File: src/rtl/imm_encoder_pkg.sv
// Shared immediate-format codes, error codes and range helper for the immediate encoder.
package imm_encoder_pkg;

  localparam logic [2:0] IMM_U   = 3'b000;
  localparam logic [2:0] IMM_I   = 3'b001;
  localparam logic [2:0] IMM_ISH = 3'b010;
  localparam logic [2:0] IMM_S   = 3'b011;
  localparam logic [2:0] IMM_B   = 3'b100;
  localparam logic [2:0] IMM_J   = 3'b101;

  localparam logic [1:0] ERR_OK       = 2'b00;
  localparam logic [1:0] ERR_RANGE    = 2'b01;
  localparam logic [1:0] ERR_MISALIGN = 2'b10;
  localparam logic [1:0] ERR_ILLEGAL  = 2'b11;

  // True when v[31:msb] are all equal, i.e. v fits a signed field whose sign bit is msb.
  function automatic logic fits_signed(input logic [31:0] v, input int unsigned msb);
    logic signed [31:0] s;
    s = $signed(v) >>> msb;
    return (s == '0) || (s == '1);
  endfunction

endpackage

File: src/rtl/imm_encoder_scatter.sv
// Combinational immediate scatter and error detection for one instruction word.
// Range/misalignment checks are present only when IMM_RANGE_CHECK_EN is defined.
module imm_scatter
  import imm_encoder_pkg::*;
(
  input  logic [2:0]  i_sel,
  input  logic [31:0] i_imm,
  input  logic [31:0] i_base,
  output logic [31:0] o_instr,
  output logic [1:0]  o_err
);

  logic w_illegal;
  logic w_range;
  logic w_misalign;

`ifdef IMM_RANGE_CHECK_EN
  always_comb begin
    w_range    = 1'b0;
    w_misalign = 1'b0;
    case (i_sel)
      IMM_U:        w_range = |i_imm[11:0];
      IMM_I, IMM_S: w_range = !fits_signed(i_imm, 11);
      IMM_ISH:      w_range = |i_imm[31:6];
      IMM_B: begin
        w_range    = !fits_signed(i_imm, 12);
        w_misalign = i_imm[0];
      end
      IMM_J: begin
        w_range    = !fits_signed(i_imm, 20);
        w_misalign = i_imm[0];
      end
      default: ;
    endcase
  end
`else
  assign w_range    = 1'b0;
  assign w_misalign = 1'b0;
`endif

  always_comb begin
    o_instr   = i_base;
    w_illegal = 1'b0;
    case (i_sel)
      IMM_U: o_instr[31:12] = i_imm[31:12];
      IMM_I: o_instr[31:20] = i_imm[11:0];
      IMM_ISH: begin
        o_instr[31]    = 1'b0;
        o_instr[30]    = i_imm[5];
        o_instr[29:25] = 5'b0;
        o_instr[24:20] = i_imm[4:0];
      end
      IMM_S: begin
        o_instr[31:25] = i_imm[11:5];
        o_instr[11:7]  = i_imm[4:0];
      end
      IMM_B: begin
        o_instr[31]    = i_imm[12];
        o_instr[30:25] = i_imm[10:5];
        o_instr[11:8]  = i_imm[4:1];
        o_instr[7]     = i_imm[11];
      end
      IMM_J: begin
        o_instr[31]    = i_imm[20];
        o_instr[30:21] = i_imm[10:1];
        o_instr[20]    = i_imm[11];
        o_instr[19:12] = i_imm[19:12];
      end
      default: w_illegal = 1'b1;
    endcase

    if (w_illegal)       o_err = ERR_ILLEGAL;
    else if (w_misalign) o_err = ERR_MISALIGN;
    else if (w_range)    o_err = ERR_RANGE;
    else                 o_err = ERR_OK;
  end

endmodule

File: src/rtl/imm_encoder.sv
// Two-stage pipelined immediate encoder with valid/ready handshakes and a word address counter.
// Optional range/misalignment checking is enabled by defining IMM_RANGE_CHECK_EN.
module imm_encoder
  import imm_encoder_pkg::*;
#(
  parameter int unsigned ADDR_W   = 32,
  parameter int unsigned ERRCNT_W = 8
) (
  input  logic                CLK,
  input  logic                RESET,
  input  logic                in_valid,
  output logic                in_ready,
  input  logic [2:0]          imm_select,
  input  logic [31:0]         imm_value,
  input  logic [31:0]         base_instr,
  input  logic                addr_load,
  input  logic [ADDR_W-1:0]   addr_load_val,
  output logic                out_valid,
  input  logic                out_ready,
  output logic [31:0]         out_instr,
  output logic [ADDR_W-1:0]   out_addr,
  output logic [1:0]          out_err,
  output logic [ERRCNT_W-1:0] err_count
);

  logic                r_a_valid;
  logic [2:0]          r_a_sel;
  logic [31:0]         r_a_imm;
  logic [31:0]         r_a_base;
  logic                r_b_valid;
  logic [31:0]         r_out_instr;
  logic [ADDR_W-1:0]   r_out_addr;
  logic [1:0]          r_out_err;
  logic [ADDR_W-1:0]   r_next_addr;
  logic [ERRCNT_W-1:0] r_err_count;

  logic                w_b_can_load;
  logic                w_b_take;
  logic                w_in_fire;
  logic                w_out_fire;
  logic [31:0]         w_enc_instr;
  logic [1:0]          w_enc_err;
  logic [ADDR_W-1:0]   w_load_addr;
  logic [ADDR_W-1:0]   w_word_addr;

  assign w_b_can_load = !r_b_valid || out_ready;
  assign in_ready     = !r_a_valid || w_b_can_load;
  assign w_in_fire    = in_valid && in_ready;
  assign w_b_take     = w_b_can_load && r_a_valid;
  assign w_out_fire   = r_b_valid && out_ready;
  assign w_load_addr  = addr_load_val & ~ADDR_W'(3);
  assign w_word_addr  = addr_load ? w_load_addr : r_next_addr;

  imm_scatter u_scatter (
    .i_sel   (r_a_sel),
    .i_imm   (r_a_imm),
    .i_base  (r_a_base),
    .o_instr (w_enc_instr),
    .o_err   (w_enc_err)
  );

  always_ff @(posedge CLK or posedge RESET) begin
    if (RESET) begin
      r_a_valid <= 1'b0;
      r_a_sel   <= 3'b0;
      r_a_imm   <= 32'b0;
      r_a_base  <= 32'b0;
    end else begin
      if (in_ready) r_a_valid <= in_valid;
      if (w_in_fire) begin
        r_a_sel  <= imm_select;
        r_a_imm  <= imm_value;
        r_a_base <= base_instr;
      end
    end
  end

  // Output data only changes when a new word is taken, so it holds under backpressure.
  always_ff @(posedge CLK or posedge RESET) begin
    if (RESET) begin
      r_b_valid   <= 1'b0;
      r_out_instr <= 32'b0;
      r_out_addr  <= '0;
      r_out_err   <= ERR_OK;
      r_next_addr <= '0;
    end else begin
      if (w_b_can_load) r_b_valid <= r_a_valid;
      if (w_b_take) begin
        r_out_instr <= w_enc_instr;
        r_out_err   <= w_enc_err;
        r_out_addr  <= w_word_addr;
        r_next_addr <= w_word_addr + ADDR_W'(4);
      end else if (addr_load) begin
        r_next_addr <= w_load_addr;
      end
    end
  end

  always_ff @(posedge CLK or posedge RESET) begin
    if (RESET) begin
      r_err_count <= '0;
    end else if (w_out_fire && (r_out_err != ERR_OK) && (r_err_count != '1)) begin
      r_err_count <= r_err_count + ERRCNT_W'(1);
    end
  end

  assign out_valid = r_b_valid;
  assign out_instr = r_out_instr;
  assign out_addr  = r_out_addr;
  assign out_err   = r_out_err;
  assign err_count = r_err_count;

endmodule

File: config.mk
export PLATFORM = ihp-sg13g2
export DESIGN_NAME = imm_encoder
export DESIGN_NICKNAME = d
export VERILOG_FILES = /design/src/rtl/imm_encoder_pkg.sv /design/src/rtl/imm_encoder_scatter.sv /design/src/rtl/imm_encoder.sv
export SDC_FILE = /design/constraint.sdc
export NUM_CORES = 1
export LEC_CHECK = 0
export BUFFER_PORTS_ARGS = -buffer_cell sg13g2_buf_2
export CAP_MARGIN = 20
export CORE_MARGIN = 22
export CORE_UTILIZATION = 45
export DETAILED_ROUTE_END_ITERATION = 10
export PLACE_DENSITY = 0.78
export SETUP_SLACK_MARGIN = 0.1
export SKIP_LAST_GASP = 1
export SLEW_MARGIN = 10
export SYNTH_ARGS = -nofsm -noshare
export SYNTH_HDL_FRONTEND = slang
export SYNTH_SLANG_ARGS = --single-unit
File: constraint.sdc
create_clock -name CLK -period 4.3 [get_ports CLK]
set_clock_uncertainty 0.05 [all_clocks]
set_input_delay 0.86 -clock CLK [delete_from_list [all_inputs] [get_ports CLK]]
set_output_delay 0.86 -clock CLK [all_outputs]
set_load 0.05 [all_outputs]
After elaboration in Yosys (flattened, before gate mapping)
Index checks and enable logic that the tools add are counted.

word-level totals
  register bits = 175
  input port bits = 104
  output and inout bits = 76
  word-level logic and storage cells = 40

operators by class
  $add $sub $neg = 2
  eq/ne operators = 6
  muxes and demuxes = 7
  reduce and logical (&&, ||, !) cells = 15

operators with widths
  operator                                             count
  two-way mux 32 bit                                   2
  one-hot mux 7 bit (5 select lines)                   1
  adder 32 x 3 -> 32 bit, second input constant        1
  one-hot mux 5 bit (3 select lines)                   1
  one-hot mux 5 bit (2 select lines)                   1
  adder 8 x 1 -> 8 bit, second input constant          1
  two-way mux 8 bit                                    1
  inequality test 8 bit, second input constant         1
  equality test 3 x 2 -> 1 bit, second input constant  2
  equality test 3 bit, second input constant           2
  OR reduction 2 bit                                   3
  OR reduction 6 bit                                   1
  logical AND 1 bit                                    5
  equality test 3 x 1 -> 1 bit, second input constant  1
  logical NOT 3 bit                                    1
  logical NOT 1 bit                                    2
  logical OR 1 bit                                     2
  two-way mux 2 bit                                    1
  nonzero test 2 bit                                   1

Logic depth before layout (Yosys ltp)
Gate-level depths: netlist (run 1).

  word-level depth = 4
  depth in mapped cells = 10
  gate-level depth less buffers = 6

Hierarchy
A second synthesis (run 1) with hierarchy kept.

second synthesis, totals
  cells, all modules = 723
  area total of the unflattened synthesis = 15233.3 µm²

by module, submodules not included
  module       instances  cells each  area an instance (µm²)  sequential area each (µm²)
  imm_encoder  1          592         13849.3                 8573.0
  imm_scatter  1          131         1384.0                  0.0

Worst setup path before layout (run 1)
No wires, ideal clock.

  path type = input to register
  start = input port out_ready
  end = register r_a_base[7]
  arrival = 2.103 ns
  required time = 4.128 ns
  path slack = 2.026 ns
  stages on the path = 6
  path buffers = 3
  cells stage by stage = nand3b_1 nand2_1 buf_1 buf_1 buf_1 mux2_1

on the way
  cells in the longest elaborated chain, start to end = 3

ends and longest elaborated chain
  what                  line               source
  from (decl)           imm_encoder.sv:19  input logic out_ready,
  logical OR 1 bit      imm_encoder.sv:46  assign w_b_can_load = !r_b_valid || out_ready;
  logical OR 1 bit      imm_encoder.sv:47  assign in_ready = !r_a_valid || w_b_can_load;
  logical AND 1 bit     imm_encoder.sv:48  assign w_in_fire = in_valid && in_ready;
  to (signal assigned)  imm_encoder.sv:73  r_a_base <= base_instr;
  to (decl)             imm_encoder.sv:29  logic [31:0] r_a_base;

No other way between the ends.
A chain may end at the register's enable or synchronous reset.

Worst setup path after layout (run 1)
  start = input port addr_load
  end = register r_next_addr[31]

on the way
  cells in the longest elaborated chain, start to end = 3

ends and longest elaborated chain
  what                    line               source
  from (decl)             imm_encoder.sv:16  input logic addr_load,
  two-way mux 32 bit (*)  -
  adder 32 x 3 -> 32 bit  imm_encoder.sv:92  r_next_addr <= w_word_addr + ADDR_W'(4);
  two-way mux 32 bit (*)  imm_encoder.sv:88  if (w_b_take) begin
  to (signal assigned)    imm_encoder.sv:92
  to (signal assigned)    imm_encoder.sv:94  r_next_addr <= w_load_addr;
  to (decl)               imm_encoder.sv:34  logic [ADDR_W-1:0] r_next_addr;

Every way passes the cells marked *; elsewhere a longest branch is shown, timed or not.

==> results_dict.tcl, run 1 <==
set metrics [dict create \
    synthFlopType "dfrbpq_1" \
    postCtsHoldBufs 0 \
    grt_overflow 0 \
    drtIter0Drc 184 \
    reg2reg_depth 7 \
    violations "max-fanout violations" \
    vias 5527 \
    ctsRootBufferMaster "buf_8" \
    nWellTaps 0 \
    ys_ff_latch 174 \
    period_share 0.623 \
    dp_slack_ns 1.22 \
    grt_pass1_vias 6009 \
    reg2reg_from "out_valid" \
    grt_usage 0.0747 \
    arrival_ns 2.87 \
    num_rows 47 \
    viasPerCell 5.89 \
    layout_min_cycle_time_ns 2.68 \
    final_common_cell "buf_2" \
    rsz0062_at_grt "no" \
    fin_util 0.559 \
    ys_seq_area_frac 0.590 \
    wirelength_um 28100 \
    route.detailed.drc 0 \
    crit_start "addr_load" \
    cts_buffer_depth 3 \
    core_area_mm2 0.0318 \
    wl_per_cell_um 29.9 \
    cap_violations 0 \
    synth_cell_types 30 \
    synth_area_per_cell_um2 21.7 \
    rr_endpoint "r_next_addr[24]" \
    gp_congestion 0.552 \
    fanout_violations 1 \
    postCtsSetupBuffers 0 \
    grt_max_degree 17 \
    tns_ns 0 \
    power_leakage_uw 1.01 \
    die-height_um 223 \
    worstMarginPinSlew_ns 0.469 \
    htree_num_levels 5 \
    yosysWarnings 1 \
    hp-class "reg -> reg" \
    setup_ws_ns 1.62 \
    cts_resized 0 \
    port_buffers 177 \
    antenna_found_initial 0 \
    antenna_cells 0 \
    synthesis.area_mm2 0.0144 \
    seq_area_mm2 0.00852 \
    critical_path_class "in -> reg" \
    setup_viol 0 \
    clock-sinks 174 \
    ioPinCount 180 \
    slew_headroom 0.813 \
    dp_hpwl_um 22200 \
    die-area_mm2 0.0498 \
    syn_inst 667 \
    dr.pass1.iters 4 \
    grt_first_pass_wirelength_um 42300 \
    critPathCaptureType "register" \
    nets 1031 \
    status "finished with violations" \
    start_util 0.454 \
    syn_nets 771 \
    die_w_um 223 \
    ant_nets 0 \
    setup.worst_path.end "r_next_addr[31]" \
    ir_drop_mv 4.74 \
    cp-start-kind "primary input" \
    syn2layout_area_growth_pct 23.1 \
    clkLatencyLatePin_ns 0.37 \
    fmax_ghz 0.373 \
    drive_gt1_frac 0.247 \
    mostFrequentLayoutCells "177 x buf_2, 174 x dfrbpq_1, 128 x mux2_1" \
    multiInputGateArea_mm2 0.00545 \
    synth_top_area_share 0.590 \
    yosys.area.top_type "dfrbpq_1" \
    drv_slew 0 \
    critPathRequiredTime_ns 4.50 \
    synthTopCellsByArea "dfrbpq_1 59%, mux2_1 16%, nand2_1 2.7%" \
    worstPathMaxFanout 8 \
    rrSetupSlack_ns 2.52 \
    clk_pin_slew_ns 0.03 \
    cts-buffers-inserted 49 \
    fillCellCount 1650 \
    p_per_area_mw_per_mm2 288 \
    hold_violations 0 \
    cts_tree "done" \
]
## layout make-up
class | count | area share
flip-flops and latches | 174 | 0.479
multi-input cells | 435 | 0.306
repair buffers | 253 | 0.121
clock buffers | 49 | 0.0846
clock inverters | 14 | 0.00428
inverters | 14 | 0.00428
## flip-flops by register name, summed over array words and instances (netlist names)
signal and cells:
out_addr 32, out_instr 32, r_a_base 32, r_a_imm 32
r_next_addr 32, err_count 8, r_a_sel 3, out_err 1
out_valid 1, r_a_valid 1
## routing by layer
metal	global-route usage	part of all wire	routed length, um	vias up
Metal5	0	0	0	-
Metal4	0	0.0064	179	0
Metal3	0.123	0.46	12800	49
Metal2	0.182	0.54	15100	2478
Metal1	-	-	-	3000
## critical path, cell delays in order
cell     delay, ns
buf_2         0.11
buf_1         0.18
buf_1         0.18
buf_1         0.19
buf_1         0.20
nand3_1       0.10
a22oi_1       0.10
o21ai_1       0.25
nor2_2        0.21
buf_1         0.19
nand4_1       0.17
xnor2_1       0.13
## worst min-delay path by stage
| stage | start | endpoint | slack (ns) | cells past startpoint |
|---|---|---|---|---|
| CTS | r_next_addr[1] | r_next_addr[1] | 0.22 | 1 |
| floorplan | r_next_addr[0] | r_next_addr[0] | 0.21 | 1 |
| detailed placement | r_next_addr[1] | r_next_addr[1] | 0.22 | 1 |
| global placement | r_next_addr[1] | r_next_addr[1] | 0.21 | 1 |
| finish | r_next_addr[1] | r_next_addr[1] | 0.22 | 1 |
| global route | out_addr[7] | out_addr[7] | 0.24 | 2 |
## through the flow
step / hold slack (ns) / instance area [um^2] / std cells / total power [uW]
floorplan: 0.206 / 14400 / 667 / 3260
global placement: 0.213 / 16200 / 876 / 3500
detailed placement: 0.216 / 16200 / 876 / 3520
CTS: 0.224 / 17800 / 939 / 5170
global route: 0.244 / 17800 / 939 / 5310
finish: 0.223 / 17800 / 939 / 5130
## cells in the mapped netlist (14+ instances only)
cell type  count
a21o_1        14
a21oi_1       32
buf_1         35
dfrbpq_1     174
inv_1         14
mux2_1       128
nand2_1       54
nand3_1       20
nor2b_1       27
o21ai_1       29
xnor2_1       16
xor2_1        23
## kinds of logic (layout without fill, tap and decap cells)
family / Yosys count / count (layout) / share of synthesized area
AO/OA/AOI/OAI: 95 / 95 / 0.0674
XOR/XNOR: 39 / 39 / 0.0392
buffers and inverters: 58 / 330 / 0.0327
flip-flops: 174 / 174 / 0.590
multiplexers: 130 / 130 / 0.164
AND/OR/NAND/NOR: 171 / 171 / 0.107
## power by group
group	switching (uW)	internal [uW]
combinational	521	324
clock	525	1110
sequential	113	2530
total	1160	3970
(Power assumes the default switching activity.)
==> run 2, diff against run 1 <==
clock period = 2.29 ns   (was 4.3 ns; I/O delays follow)
==> results_dict.tcl, run 2 (synthesized netlist as in run 1, its figures left out) <==
set metrics [dict create \
    status "finished with violations" \
    violations "max-fanout violations" \
    drv_slew 0 \
    dp_hpwl_um 22700 \
    hp-class "in -> reg" \
    grt_pass1_vias 5963 \
    nWellTaps 0 \
    reg2reg_from "r_next_addr[2]" \
    final_area_mm2 0.0179 \
    cts_resized 0 \
    clkLatencyLatePin_ns 0.37 \
    rr_endpoint "r_next_addr[24]" \
    power_leakage_uw 1.01 \
    ctsRootBufferMaster "buf_8" \
    arrival_ns 1.91 \
    critPathRequiredTime_ns 2.48 \
    fanout_violations 1 \
    die-height_um 223 \
    fillCellCount 1624 \
    rrSetupSlack_ns 0.74 \
    holdPathStages 2 \
    fin_util 0.564 \
    htree_num_levels 5 \
    worstPathMaxFanout 8 \
    port_buffers 177 \
    slew_headroom 0.861 \
    postCtsSetupBuffers 0 \
    grt_first_pass_wirelength_um 42600 \
    drive_gt1_frac 0.261 \
    clock-sinks 174 \
    postCtsHoldBufs 0 \
    hold_violations 0 \
    worstMarginPinSlew_ns 0.349 \
    vias 5523 \
    worstHoldEndpoint "r_a_valid" \
    reg2reg_depth 8 \
    cap_violations 0 \
    p_clk_frac 0.318 \
    die_w_um 223 \
    fmax_ghz 0.584 \
    setup_viol 0 \
    multiInputGateArea_mm2 0.00545 \
    swShare 0.225 \
    drtIter0Drc 231 \
    antenna_found_initial 0 \
    tns_ns 0 \
    rsz0062_at_grt "no" \
    grt_max_degree 17 \
    min-delay-start "in_valid" \
    grt_usage 0.0766 \
    cp-start-kind "primary input" \
    clk_pin_slew_ns 0.03 \
    p_per_area_mw_per_mm2 537 \
    core_area_mm2 0.0318 \
    critical_path_class "in -> reg" \
    p_switching_uw 2170 \
    viasPerCell 5.81 \
    seq_area_mm2 0.00852 \
    start_util 0.454 \
    antenna_cells 0 \
    cts_buffer_depth 3 \
    grt_overflow 0 \
    dr.pass1.iters 4 \
    critPathCaptureType "register" \
    syn2layout_area_growth_pct 24.2 \
    period_share 0.748 \
    dp_cells 887 \
    gp_congestion 0.554 \
    die-area_mm2 0.0498 \
    cts_tree "done" \
    wl_per_cell_um 29.9 \
    route.detailed.drc 0 \
    hold_slack_ns 0.207 \
    nets 1042 \
    seqPwrFrac 0.516 \
    num_rows 47 \
    layout_min_cycle_time_ns 1.71 \
    ir_drop_mv 6.89 \
    ant_nets 0 \
    final_common_cell "buf_2" \
    mostFrequentLayoutCells "188 x buf_2, 174 x dfrbpq_1, 128 x mux2_1" \
    placed_cell_area_mm2 0.0164 \
    final_cells 950 \
    wirelength_um 28400 \
    cts-buffers-inserted 49 \
    p_int_uw 7460 \
    ioPinCount 180 \
    p_comb_frac 0.166 \
]
run 2: area by class of cell:
class | instances | area share
clock buffer | 49 | 0.0838
clock inverter | 14 | 0.00425
inverter | 14 | 0.00455
multi-input combinational | 435 | 0.304
sequential | 174 | 0.475
timing repair buffer | 264 | 0.128
run 2: routing by layer:
| metal | GRT usage | up-vias | wire, um |
|---|---|---|---|
| Metal5 | 0 | - | 0 |
| Metal4 | 0.000631 | 0 | 188 |
| Metal3 | 0.125 | 39 | 13000 |
| Metal2 | 0.188 | 2453 | 15300 |
| Metal1 | - | 3031 | - |
run 2: worst max path at each step:
| stage | startpoint | endpoint | slack [ns] | cells past startpoint |
|---|---|---|---|---|
| 6_report | addr_load | r_next_addr[21] | 0.58 | 10 |
| 5_1_grt | addr_load | r_next_addr[21] | 0.48 | 10 |
| 4_1_cts | addr_load | r_next_addr[21] | 0.61 | 10 |
| 3_5_place_dp | addr_load | r_next_addr[21] | 0.22 | 10 |
| 3_3_place_gp | addr_load | r_next_addr[21] | 0.23 | 10 |
| 2_1_floorplan | out_ready | r_a_base[7] | 0.42 | 6 |
run 2: worst max-delay path: stages:
cell     delay (ns)
buf_2          0.11
buf_8          0.11
buf_1          0.14
nor2b_1        0.12
and4_1         0.21
o21ai_1        0.17
nor2_2         0.10
buf_1          0.20
nand4_1        0.15
xor2_1         0.12
run 2: power by group through the flow:
stage	Clock [uW]	Combinational, uW	Sequential (uW)
2_1_floorplan	0	624	5450
3_3_place_gp	0	1590	4990
3_5_place_dp	0	1620	5010
4_1_cts	3100	1630	4980
5_1_grt	3240	1720	5020
6_report	3060	1600	4970
run 2: metrics by stage:
step / total power, uW / setup slack [ns]
after CTS: 9700 / 0.612
after floorplan: 6080 / 0.418
after global routing: 9970 / 0.478
after detailed placement: 6630 / 0.224
final: 9630 / 0.577
after global placement: 6580 / 0.233
==> run 3, diff against run 2 <==
PLACE_DENSITY = 0.75   (was 0.78)
clock period = 1.6 ns   (was 2.29 ns; I/O delays follow)
==> results_dict.tcl, run 3 (synthesized netlist as in run 1, its figures left out) <==
set metrics [dict create \
    wl_per_cell_um 28.8 \
    drive_gt1_frac 0.279 \
    port_buffers 177 \
    cp-start-kind "register" \
    worstHoldEndpoint "r_a_valid" \
    cts-buffers-inserted 49 \
    layout_min_cycle_time_ns 1.37 \
    htree_num_levels 5 \
    period_share 0.854 \
    hp-class "in -> reg" \
    rrSetupSlack_ns 0.23 \
    seq_area_mm2 0.00853 \
    ant_nets 0 \
    reg2reg_depth 9 \
    viasPerCell 5.74 \
    grt_usage 0.0775 \
    antenna_cells 0 \
    setup_viol 0 \
    grt_first_pass_wirelength_um 43600 \
    reg2reg_from "r_next_addr[7]" \
    critPathRequiredTime_ns 1.80 \
    fillCellCount 1571 \
    dr.pass1.iters 4 \
    holdPathStages 2 \
    wirelength_um 28700 \
    nets 1090 \
    dp_cells 935 \
    gp_congestion 0.558 \
    start_util 0.454 \
    ctsRootBufferMaster "buf_8" \
    critPathCaptureType "register" \
    grt_pass1_vias 6182 \
    antenna_found_initial 0 \
    grt_max_degree 17 \
    violations "max-fanout violations" \
    fin_util 0.585 \
    ir_drop_mv 7.93 \
    core_area_mm2 0.0318 \
    final_cells 998 \
    min-delay-start "in_valid" \
    cts_buffer_depth 3 \
    critical_path_class "reg -> reg" \
    drv_slew 0 \
    route.detailed.drc 0 \
    drt-metal2-wl_um 15600 \
    fanout_violations 1 \
    rsz0062_at_grt "no" \
    cap_violations 0 \
    rr_endpoint "r_next_addr[10]" \
    routed-wl-metal3_um 12900 \
    p_per_area_mw_per_mm2 746 \
    arrival_ns 1.57 \
    worstPathMaxFanout 8 \
    metal4WireLength_um 299 \
    vias 5733 \
    slew_headroom 0.868 \
    crit_start "r_next_addr[7]" \
    grt_overflow 0 \
    dp_hpwl_um 22500 \
    clkLatencyLatePin_ns 0.37 \
    top_layer "Metal4" \
    postCtsHoldBufs 0 \
    clk_pin_slew_ns 0.03 \
    fmax_ghz 0.732 \
    multiInputGateArea_mm2 0.00550 \
    status "finished with violations" \
    final_common_cell "buf_2" \
    ioPinCount 180 \
    power_leakage_uw 0.982 \
    cts_tree "done" \
    nWellTaps 0 \
    syn2layout_area_growth_pct 28.8 \
    die_w_um 223 \
    worstMarginPinSlew_ns 0.330 \
    num_rows 47 \
    mostFrequentLayoutCells "195 x buf_2, 173 x dfrbpq_1, 128 x mux2_1" \
    clock-sinks 174 \
    hold_violations 0 \
    drtIter0Drc 225 \
    die-height_um 223 \
    die-area_mm2 0.0498 \
]
==> run 3: changes by cell type in the layout (fill, tap and decap cells not counted), sizes merged <==
| cell | previous run | this run |
|---|---|---|
| buf | 313 | 361 |
==> run 3: worst max-delay path, stage by stage, from the launching register on <==
cell and delay [ns]:
dfrbpq_1 0.19, nor2b_1 0.15, a21o_1 0.15, nand4_1 0.12
buf_4 0.13, buf_8 0.10, buf_1 0.08, o21ai_1 0.08
nor2b_1 0.11, mux2_1 0.10
==> run 3: layout make-up <==
cell class,count,share of cell area
sequential,174,0.458
clock buffer,49,0.0809
clock inverter,14,0.00410
timing repair buffer,312,0.156
multi-input combinational,435,0.296
inverter,14,0.00439
==> run 3: per-stage QoR <==
| step | setup TNS, ns | worst slack, ns | area, um^2 | hold WS (ns) | power (uW) |
|---|---|---|---|---|---|
| global route | 0 | 0.137 | 18600 | 0.0512 | 14400 |
| detailed placement | -0.693 | -0.110 | 17000 | 0.217 | 9560 |
| floorplan | 0 | 0.0298 | 14600 | 0.206 | 8710 |
| CTS | 0 | 0.148 | 18600 | 0.0444 | 14000 |
| finish | 0 | 0.233 | 18600 | 0.0693 | 13900 |
| global placement | -0.353 | -0.0722 | 17000 | 0.217 | 9500 |
==> run 3: worst max path at each step <==
stage | endpoint | slack (ns) | cells after the start
after CTS | r_next_addr[11] | 0.15 | 8
final | r_next_addr[10] | 0.23 | 9
after global routing | r_next_addr[11] | 0.14 | 8
after detailed placement | r_next_addr[11] | -0.11 | 10
after floorplan | r_next_addr[30] | 0.03 | 9
after global placement | r_next_addr[10] | -0.07 | 11
==> run 3: report_power, final <==
group | switching [uW] | internal (uW)
Sequential | 304 | 6810
Clock | 1410 | 2990
Combinational | 1430 | 940
Total | 3140 | 10700
==> run 3: repair_timing <==
item                       CTS  global route
setup endpoints to repair    0             1
setup buffers                0             0
gates resized for setup      0             1
==> run 3: routing by layer <==
| metal | up-vias | global-route usage |
|---|---|---|
| Metal2 | 2558 | 0.192 |
| Metal3 | 48 | 0.124 |
| Metal1 | 3127 | - |
| Metal4 | 0 | 0.000902 |
| Metal5 | - | 0 |
